### src/rtl/bch_serial_codeword_assembler.sv
`default_nettype none
// ============================================================================
// Module   : bch_serial_codeword_assembler
// Brief    : Assembles MSB-first serial channel bits into CODE_WIDTH-bit
//            codewords and presents them on a valid/ready interface to the
//            parallel BCH decoder. Shift register plus output register give
//            gap-free back-to-back framing. Flags framing and overflow faults.
// Revision : 1.0 - initial release
// ============================================================================
module bch_serial_codeword_assembler #(
  parameter int CODE_WIDTH = 15,
  parameter int CNT_WIDTH  = 16
) (
  input  logic                  clk,
  input  logic                  rst_n,
  input  logic                  bit_in,
  input  logic                  bit_valid,
  input  logic                  frame_start,
  output logic [CODE_WIDTH-1:0] cw_data,
  output logic                  cw_valid,
  input  logic                  cw_ready,
  output logic                  framing_error,
  output logic                  overflow,
  input  logic                  clear_flags,
  output logic [CNT_WIDTH-1:0]  cw_count
);

  localparam int                  c_BCNT_W   = $clog2(CODE_WIDTH);
  localparam logic [c_BCNT_W-1:0] c_LAST_IDX = c_BCNT_W'(CODE_WIDTH - 1);
  localparam logic [c_BCNT_W-1:0] c_ONE      = c_BCNT_W'(1);

  typedef enum logic [0:0] {
    ST_IDLE  = 1'b0,
    ST_SHIFT = 1'b1
  } state_t;

  // The shift register holds only the bits received so far; the final bit
  // of a codeword is taken straight from bit_in, so CODE_WIDTH-1 bits suffice.
  state_t                r_state,         w_state;
  logic [c_BCNT_W-1:0]   r_bit_cnt,       w_bit_cnt;
  logic [CODE_WIDTH-2:0] r_shreg,         w_shreg;
  logic [CODE_WIDTH-1:0] r_cw_data,       w_cw_data;
  logic                  r_cw_valid,      w_cw_valid;
  logic                  r_framing_error, w_framing_error;
  logic                  r_overflow,      w_overflow;
  logic [CNT_WIDTH-1:0]  r_cw_count,      w_cw_count;
  logic                  w_complete;
  logic                  w_handshake;
  logic [CODE_WIDTH-1:0] w_word;

  // Next-state, assembly and output-register decisions.
  always_comb begin
    w_state         = r_state;
    w_bit_cnt       = r_bit_cnt;
    w_shreg         = r_shreg;
    w_cw_data       = r_cw_data;
    w_cw_valid      = r_cw_valid;
    w_framing_error = 1'b0;
    w_overflow      = r_overflow;
    w_cw_count      = r_cw_count;
    w_complete      = 1'b0;
    w_handshake     = r_cw_valid && cw_ready;
    w_word          = {r_shreg, bit_in};

    case (r_state)
      ST_IDLE: begin
        // Bits outside a frame are discarded until a frame_start arrives.
        if (bit_valid && frame_start) begin
          w_shreg   = {{(CODE_WIDTH-2){1'b0}}, bit_in};
          w_bit_cnt = c_ONE;
          w_state   = ST_SHIFT;
        end
      end
      ST_SHIFT: begin
        if (bit_valid) begin
          if (frame_start) begin
            // Restart: the partial word is dropped and this bit becomes MSB.
            w_framing_error = 1'b1;
            w_shreg         = {{(CODE_WIDTH-2){1'b0}}, bit_in};
            w_bit_cnt       = c_ONE;
          end else if (r_bit_cnt == c_LAST_IDX) begin
            w_complete = 1'b1;
            w_bit_cnt  = '0;
            w_state    = ST_IDLE;
          end else begin
            w_shreg   = {r_shreg[CODE_WIDTH-3:0], bit_in};
            w_bit_cnt = r_bit_cnt + 1'b1;
          end
        end
      end
      default: begin
        w_state   = ST_IDLE;
        w_bit_cnt = '0;
      end
    endcase

    if (clear_flags) begin
      w_overflow = 1'b0;
    end

    if (w_handshake) begin
      w_cw_valid = 1'b0;
      w_cw_count = r_cw_count + 1'b1;
    end

    // A completion in the handshake cycle reloads the register seamlessly;
    // with the register still owned by the decoder the new word is lost.
    if (w_complete) begin
      if (!r_cw_valid || cw_ready) begin
        w_cw_data  = w_word;
        w_cw_valid = 1'b1;
      end else begin
        w_overflow = 1'b1;
      end
    end
  end

  // State and datapath registers; reset discards any partial or pending word.
  always_ff @(posedge clk or negedge rst_n) begin
    if (!rst_n) begin
      r_state         <= ST_IDLE;
      r_bit_cnt       <= '0;
      r_shreg         <= '0;
      r_cw_data       <= '0;
      r_cw_valid      <= 1'b0;
      r_framing_error <= 1'b0;
      r_overflow      <= 1'b0;
      r_cw_count      <= '0;
    end else begin
      r_state         <= w_state;
      r_bit_cnt       <= w_bit_cnt;
      r_shreg         <= w_shreg;
      r_cw_data       <= w_cw_data;
      r_cw_valid      <= w_cw_valid;
      r_framing_error <= w_framing_error;
      r_overflow      <= w_overflow;
      r_cw_count      <= w_cw_count;
    end
  end

  assign cw_data       = r_cw_data;
  assign cw_valid      = r_cw_valid;
  assign framing_error = r_framing_error;
  assign overflow      = r_overflow;
  assign cw_count      = r_cw_count;

endmodule
`default_nettype wire

### config.mk
export PLATFORM = ihp-sg13g2
export DESIGN_NAME = bch_serial_codeword_assembler
export DESIGN_NICKNAME = d
export VERILOG_FILES = /design/src/rtl/bch_serial_codeword_assembler.sv
export SDC_FILE = /design/constraint.sdc
export NUM_CORES = 1
export LEC_CHECK = 0
export BUFFER_PORTS_ARGS = -buffer_cell sg13g2_buf_2
export CAP_MARGIN = 25
export CORE_MARGIN = 20
export CORE_UTILIZATION = 35
export DETAILED_ROUTE_END_ITERATION = 8
export PLACE_DENSITY_LB_ADDON = 0.15
export SETUP_SLACK_MARGIN = 0.5
export SYNTH_ARGS = -nofsm -noshare
export SYNTH_HDL_FRONTEND = slang
export SYNTH_SLANG_ARGS = --single-unit
### constraint.sdc
create_clock -name clk -period 1.83 [get_ports clk]
set_input_delay 0.549 -clock clk [delete_from_list [all_inputs] [get_ports clk]]
set_output_delay 0.549 -clock clk [all_outputs]
set_load 0.01 [all_outputs]
==> results of run 1 <==
[cell families (layout without fill, tap and decap cells)]
| group | after synthesis | count (layout) |
|---|---|---|
| DFF | 53 | 53 |
| and+or+nand+nor | 49 | 49 |
| AOI/OAI and AO/OA | 30 | 30 |
| buffers and inverters | 25 | 98 |
| xor gates and xnor gates | 17 | 17 |
| muxes | 16 | 16 |
[power groups by stage]
stage / sequential [W] / clock (W) / combinational (W)
finish: 0.00159 / 0.000422 / 0.0000590
global route: 0.00159 / 0.000488 / 0.0000671
CTS: 0.00159 / 0.000443 / 0.0000604
detailed placement: 0.00161 / 0 / 0.0000599
global placement: 0.00161 / 0 / 0.0000599
floorplan: 0.00161 / 0 / 0.0000302
[critical path, cell delays in order]
cell and delay (ns):
buf_2 0.07, nand3b_1 0.16, nand3b_1 0.17, nor2b_2 0.14
buf_4 0.16, mux2_1 0.16
[layout make-up]
type	count	share of cell area
sequential	53	0.5521
timing repair buffer	66	0.1231
multi-input combinational	112	0.2704
inverter	20	0.02315
clock inverter	3	0.003472
clock buffer	9	0.02778
[timing repair]
action / 4_1_cts / 5_1_grt
setup endpoints to repair: 18 / 20
resized for setup: 1 / 2
pin swaps: 1 / 1
setup buffers: 4 / 2
[metrics by stage]
| stage | area, µm² | hold slack, ns | utilization | std cells | power [W] |
|---|---|---|---|---|---|
| 2_1_floorplan | 4066 | 0.2700 | - | 190 | 0.001643 |
| 3_3_place_gp | 4489 | 0.2715 | 0.4109 | 245 | 0.001675 |
| 3_5_place_dp | 4489 | 0.2843 | 0.4109 | 245 | 0.001674 |
| 4_1_cts | 4670 | 0.2980 | 0.4275 | 261 | 0.002095 |
| 5_1_grt | 4703 | 0.3094 | 0.4305 | 263 | 0.002146 |
| 6_report | 4703 | 0.2931 | 0.4305 | 263 | 0.002073 |
[worst max-delay path by stage]
stage               slack [ns]         from          end  cells after the start
finish                    0.54  frame_start  cw_data[11]                      6
global route              0.47  frame_start   r_shreg[6]                      6
CTS                       0.53  frame_start  cw_data[12]                      6
detailed placement        0.12  frame_start  cw_data[11]                      6
global placement          0.17  frame_start  cw_data[11]                      6
floorplan                 0.37     cw_ready  cw_count[9]                      4
[registers in the layout, indices dropped and copies added (netlist names)]
| register | cells |
|---|---|
| cw_count | 16 |
| cw_data | 15 |
| cw_valid | 1 |
| framing_error | 1 |
| overflow | 1 |
| r_bit_cnt | 4 |
| r_shreg | 14 |
| r_state | 1 |
[Yosys cell counts, types with 2 or more instances]
cell type | instances | area, µm²
dfrbpq_1 | 53 | 2596
inv_1 | 20 | 108.9
nand2_1 | 20 | 145.2
o21ai_1 | 17 | 154.2
mux2_1 | 16 | 290.3
xnor2_1 | 15 | 217.7
a21oi_1 | 9 | 81.65
nand3_1 | 8 | 72.58
nand4_1 | 6 | 65.32
a21o_1 | 4 | 50.80
nor2_1 | 3 | 21.77
and3_1 | 2 | 25.40
buf_1 | 2 | 14.52
buf_2 | 2 | 18.14
nand2b_1 | 2 | 18.14
nand3b_1 | 2 | 25.40
xor2_1 | 2 | 29.03
[per-layer routing]
metal / GRT usage / up-vias / part of all wire
Metal5: 0 / - / 0
Metal4: 0 / 0 / 0.0036
Metal3: 0.07102 / 9 / 0.46
Metal2: 0.1046 / 642 / 0.54
Metal1: - / 826 / -
==> reports/metrics.csv, run 1 <==
metric,value,unit
Die Span X,147.3,µm
DRC,0,
largest net degree at the start of global routing,9,
reg2reg setup slack,0.69,ns
Hold Path Origin,cw_count[15],
Comb power frac,0.028,
Clock H-tree levels,3,
Wirelength per Cell,24.04,µm
CP Launch Type,input port,
Vias/cell,5.616,
Max-Cap Viols,0,
cell count of the worst hold path,1,
die height,147.3,µm
CP max FO,6,
share of cells above drive strength 1,0.2205,
Setup TNS Final,0,ns
cts bufs inserted,9,
Post-CTS Hold Buffers,0,
Int Pwr,0.001789,W
Syn Std Cell Area,0.004030,mm²
RSZ-0062 raised after global routing,true,
Post-Synthesis Cells,190,
status,completed,
first-pass GRT wire length,10200,µm
slew margin rel.,0.8809,
total die area,0.02170,mm²
Synth Flop Type,dfrbpq_1,
number of global-route vias before repair,1607,
CTS Root Cell,buf_4,
Top Ports,41,
post-synth net total,197,
sw frac,0.1369,
# rows,27,
largest family of logic cells by synthesized area,simple AND/OR/NAND/NOR gates,
measured slew at the worst slew-check pin,0.2987,ns
Layout fillers,658,
DR vias,1477,
Taps Inserted,0,
"most common cell after layout, fill and taps aside",dfrbpq_1,
RR Startpoint,r_state,
power share of the sequential group,0.768,
Placer Congestion,0.4890,
# setup viols final,0,
antenna cells,0,
Detail Route Metal4 WL,23,µm
pwr/cell area,440.7,mW/mm²
Mean Syn Cell Area,21.21,µm²
dpl ws,0.1168,ns
CTS max path bufs,2,
Hold Fails Final Rpt,0,
Storage cell area,0.002596,mm²
# port buffers,40,
sw power,0.0002837,W
Post-DRT Antenna Nets,0,
most frequent cells in the layout,"dfrbpq_1 (53), buf_2 (43), inv_1 (23)",
maximum vdd drop,3.550,mV
Area Growth Syn to Fin,16.70,%
Setup crit end kind,flop,
Tmin final,1.292,ns
Clock transition at path regs,0.05,ns
WL final,6323,µm
Clk pwr share,0.203,
TritonCTS clock tree,built,
Placeable Area,0.01092,mm²
WL Metal3,2892,µm
Hold Path End,cw_count[15],
Final WS setup,0.5376,ns
WP data required,1.95,ns
Post-layout nets,269,
Final Slew Violations,0,
synth warn,1,
worst flop-to-flop path endpoint,cw_data[11],
post-synthesis sequential area ratio,0.6443,
clk_skew,0.005894,ns
multi-input logic area,0.001272,mm²
dpl hpwl,4839,µm
final period utilization,0.7062,
max-fanout violation count,0,
Worst-Skew Late Latency,0.23,ns
Simple-Gate Fraction of Synth Area,0.1103,
CTS Sinks,53,
R2R cell count,5,
register bit total from synthesis,53,
leakage power,410.5,nW
Initial DRC Count,70,
Metal2 wire length,3407,µm
Initial Util,0.3689,
initial antenna violation count,0,
synth unique cells,24,
First-pass DRT Iterations,4,
xor/xnor cell area share of the yosys netlist,0.06123,
Total GRT Usage,0.04293,
kind of critical path,in2reg,
critical path data arrival time,1.41,ns
total grt overflow,0,
mux contribution to synthesized area,0.07204,
fmax,773.7,MHz
Tightest Hold Check Type,reg2reg,
area fraction in compound gates after synthesis,0.07114,
No activity file was read; power rests on OpenSTA's default activity.
==> run 2, diff against run 1 <==
Clock period 1.83 ns to 1.25 ns, I/O delays scaled along.
==> run 2 against run 1 <==
Compared with the run above:
- core utilization grew 11 points
- final cell count grew 24%
- sequential power up 47%
- sequential share of layout area down 10 points
- power is 52% higher
- global-route usage grew 0.63 points
- clock power rose by 58%
- largest power group unchanged
==> reports/metrics.csv, run 2 (synthesis gave the netlist of run 1 again) <==
metric,value,unit
WL Metal3,3210,µm
Setup TNS Final,0,ns
clk_skew,0.007648,ns
WP data required,1.36,ns
CP Launch Type,input port,
Post-DRT Antenna Nets,0,
pwr/cell area,538.7,mW/mm²
Final Instance Area,0.005864,mm²
most frequent cells in the layout,"buf_1 (61), buf_2 (33), buf_8 (33)",
RSZ-0062 raised after global routing,true,
Top Ports,41,
DR vias,1717,
Setup crit end kind,flop,
largest net degree at the start of global routing,9,
sw power,0.0004625,W
# port buffers,40,
Initial Util,0.3689,
Metal2 wire length,4548,µm
Largest register FFs,16,
final period utilization,0.8487,
CP max FO,8,
Clk pwr share,0.211,
placed cell area,0.004661,mm²
Layout fillers,592,
measured slew at the worst slew-check pin,0.2331,ns
Comb power frac,0.049,
Placer Congestion,0.5052,
Post-layout nets,330,
reg2reg setup slack,0.21,ns
Tmin final,1.061,ns
power share of the sequential group,0.740,
Max-Cap Viols,0,
initial antenna violation count,0,
"most common cell after layout, fill and taps aside",buf_1,
Clock transition at path regs,0.05,ns
WL final,7812,µm
# setup viols final,0,
total die area,0.02170,mm²
Clock H-tree levels,3,
critical path data arrival time,1.17,ns
leakage power,364.3,nW
Die Span X,147.3,µm
first-pass GRT wire length,11870,µm
total grt overflow,0,
fmax,942.6,MHz
Worst-Skew Late Latency,0.23,ns
Tightest Hold Check Type,reg2reg,
CTS max path bufs,2,
DRC,0,
Wirelength per Cell,23.89,µm
Area Growth Syn to Fin,45.52,%
antenna cells,0,
Detail Route Metal4 WL,54,µm
Taps Inserted,0,
Hold Fails Final Rpt,0,
CTS Root Cell,buf_4,
cts bufs inserted,9,
TritonCTS clock tree,built,
Int Pwr,0.002696,W
kind of critical path,in2reg,
Total GRT Usage,0.04927,
sw frac,0.1464,
status,completed,
maximum vdd drop,5.605,mV
share of cells above drive strength 1,0.4128,
Final Slew Violations,0,
slew margin rel.,0.9070,
Storage cell area,0.002642,mm²
Initial DRC Count,84,
First-pass DRT Iterations,4,
number of global-route vias before repair,1841,
multi-input logic area,0.001386,mm²
# rows,27,
die height,147.3,µm
dpl hpwl,4904,µm
CTS Sinks,53,
Vias/cell,5.251,
Placeable Area,0.01092,mm²
max-fanout violation count,0,
[run 2: power groups by stage]
| stage | Clock, W | Combinational (W) | Sequential, W |
|---|---|---|---|
| final | 0.000666 | 0.000155 | 0.00234 |
| after global routing | 0.000746 | 0.000166 | 0.00234 |
| after CTS | 0.000692 | 0.000126 | 0.00233 |
| after detailed placement | 0 | 0.000102 | 0.00237 |
| after global placement | 0 | 0.000102 | 0.00237 |
| after floorplan | 0 | 0.0000533 | 0.00236 |
[run 2: repair_timing]
item,CTS,global route
pin swaps,14,9
cloned,0,0
setup endpoints to repair,84,84
hold buffers,0,0
resized for setup,59,29
setup buffers,41,19
[run 2: cell type report]
class	count	area share
Inverter	20	0.02135
Clock inverter	3	0.002785
Timing Repair Buffer	127	0.2630
Sequential cell	53	0.4505
Clock buffer	12	0.02599
Multi-Input combinational cell	112	0.2364
[run 2: path summary, 6_finish.rpt]
check	endpoint	cells past startpoint	from
max	cw_data[5]	7	frame_start
min	r_bit_cnt[3]	2	r_bit_cnt[3]
max reg2reg	cw_data[5]	6	r_state
min reg2reg	r_bit_cnt[3]	2	r_bit_cnt[3]
max in group asynchronous	cw_count[9]	2	rst_n
min in group asynchronous	cw_count[3]	1	rst_n
[run 2: worst max-delay path: stages]
cell and delay [ns]:
buf_8 0.06, nand3b_1 0.13, buf_1 0.10, nand3b_1 0.14
nor2b_2 0.11, buf_8 0.12, mux2_1 0.15
[run 2: metal layers]
layer   vias to the layer above  global-route usage  part of all wire
Metal1                      947                   -                 -
Metal2                      758              0.1290              0.58
Metal3                       12             0.07475              0.41
Metal4                        0                   0            0.0069
Metal5                        -                   0                 0
[run 2: stage by stage]
step | util | hold WS (ns) | power, W | setup WS, ns | std cells
floorplan | - | 0.2700 | 0.002418 | -0.03729 | 190
global placement | 0.4267 | 0.2726 | 0.002471 | -0.06214 | 252
detailed placement | 0.4267 | 0.2701 | 0.002470 | -0.04573 | 252
CTS | 0.5017 | 0.2932 | 0.003154 | 0.2213 | 308
global route | 0.5368 | 0.3046 | 0.003249 | 0.1311 | 327
finish | 0.5368 | 0.2950 | 0.003159 | 0.1891 | 327
==> run 3, diff against run 2 <==
Clock period 1.25 ns to 1.1 ns, I/O delays scaled along.
==> run 3 against run 2 <==
Compared with the run above:
- non-clock buffer count grew 7
- combinational power shrank 5%
- worst hold slack lost 0.015 ns
- count of clock-buffer cells in the layout is the same
- clock power grew 14%
- worst setup slack lost 0.088 ns
- critical path type is now reg2reg
==> reports/metrics.csv, run 3 (synthesis gave the netlist of run 1 again) <==
metric,value,unit
status,completed,
"most common cell after layout, fill and taps aside",buf_1,
Final WS setup,0.1009,ns
largest net degree at the start of global routing,9,
Total GRT Usage,0.04737,
# port buffers,40,
DRC,0,
measured slew at the worst slew-check pin,0.1675,ns
Tightest Hold Check Type,in2reg,
leakage power,357.9,nW
Metal2 wire length,4391,µm
most frequent cells in the layout,"buf_1 (62), buf_8 (40), buf_2 (33)",
Hold Fails Final Rpt,0,
Top Ports,41,
pwr/cell area,594.3,mW/mm²
# setup viols final,0,
Setup TNS Final,0,ns
initial antenna violation count,0,
Max-Cap Viols,0,
Tmin final,0.9991,ns
Layout fillers,600,
slew margin rel.,0.9332,
Detail Route Metal4 WL,58,µm
Clock H-tree levels,3,
Vias/cell,5.096,
WL final,7516,µm
utilization after layout,0.5489,
total grt overflow,0,
dpl hpwl,5065,µm
final period utilization,0.9083,
First-pass DRT Iterations,4,
antenna cells,0,
CTS Sinks,53,
share of cells above drive strength 1,0.4162,
first-pass GRT wire length,11460,µm
WP data required,1.22,ns
Placeable Area,0.01092,mm²
Setup crit end kind,flop,
RSZ-0062 raised after global routing,true,
TritonCTS clock tree,built,
Largest register FFs,16,
WL Metal3,3066,µm
cts bufs inserted,9,
clk_skew,0.008698,ns
Final Slew Violations,0,
Die Span X,147.3,µm
critical path data arrival time,1.12,ns
dpl ws,-0.1561,ns
Initial DRC Count,49,
# rows,27,
fmax,1001,MHz
Post-layout nets,337,
CP max FO,7,
DR vias,1702,
CTS max path bufs,2,
final hold slack,0.2796,ns
max-fanout violation count,0,
placed cell area,0.004761,mm²
Worst-Skew Late Latency,0.23,ns
die height,147.3,µm
CTS Root Cell,buf_4,
CP Launch Type,flop,
Wirelength per Cell,22.50,µm
kind of critical path,reg2reg,
Area Growth Syn to Fin,48.81,%
maximum vdd drop,7.039,mV
Placer Congestion,0.5060,
Taps Inserted,0,
Initial Util,0.3689,
number of global-route vias before repair,1787,
Post-DRT Antenna Nets,0,
Clock transition at path regs,0.05,ns
Final Instance Area,0.005997,mm²
total die area,0.02170,mm²
[run 3: cell type report]
cell class	instances	area [µm²]	area share
Inverter	20	112.5	0.01876
Timing Repair Buffer	134	1700	0.2835
Clock inverter	3	16.33	0.002723
Multi-Input combinational cell	112	1370	0.2284
Clock buffer	12	152.4	0.02542
Sequential cell	53	2645	0.4412
[run 3: worst paths after layout]
path,from,endpoint,slack (ns),depth (start not counted)
worst max-delay path,cw_valid,cw_count[9],0.10,6
worst min-delay path,clear_flags,overflow,0.28,3
worst max register to register,cw_valid,cw_count[9],0.10,6
worst min register to register,cw_count[12],cw_count[12],0.30,1
max in group asynchronous,rst_n,overflow,0.53,3
min in group asynchronous,rst_n,cw_count[11],0.32,1
[run 3: worst max-delay path: stages, from the launching register on]
cell and delay, ns:
dfrbpq_2 0.19, nand4_1 0.11, buf_2 0.11, nor4_2 0.11
buf_2 0.14, nand4_1 0.12, xnor2_1 0.11
[run 3: metal layers]
layer   share of wire  GRT usage  vias up
Metal4         0.0077          0        0
Metal1              -          -      964
Metal5              0          0        -
Metal2           0.58     0.1233      726
Metal3           0.41    0.07248       12
[run 3: what timing repair did]
action | CTS | global route
hold buffers | 0 | 0
setup buffers | 37 | 21
gates cloned | 0 | 0
resized for setup | 62 | 34
pin swaps | 15 | 7
setup endpoints to repair | 112 | 86
endpoints found under the hold margin | 0 | 0
[run 3: per-stage QoR]
step / instances / total power [W]
floorplan: 190 / 0.002747
global placement: 261 / 0.002820
detailed placement: 261 / 0.002820
CTS: 313 / 0.003584
global route: 334 / 0.003678
finish: 334 / 0.003564
[run 3: report_power, final]
group          internal, W  switching, W
Clock             0.000341      0.000418
Combinational    0.0000720     0.0000762
Sequential         0.00264     0.0000208
Total              0.00305      0.000515
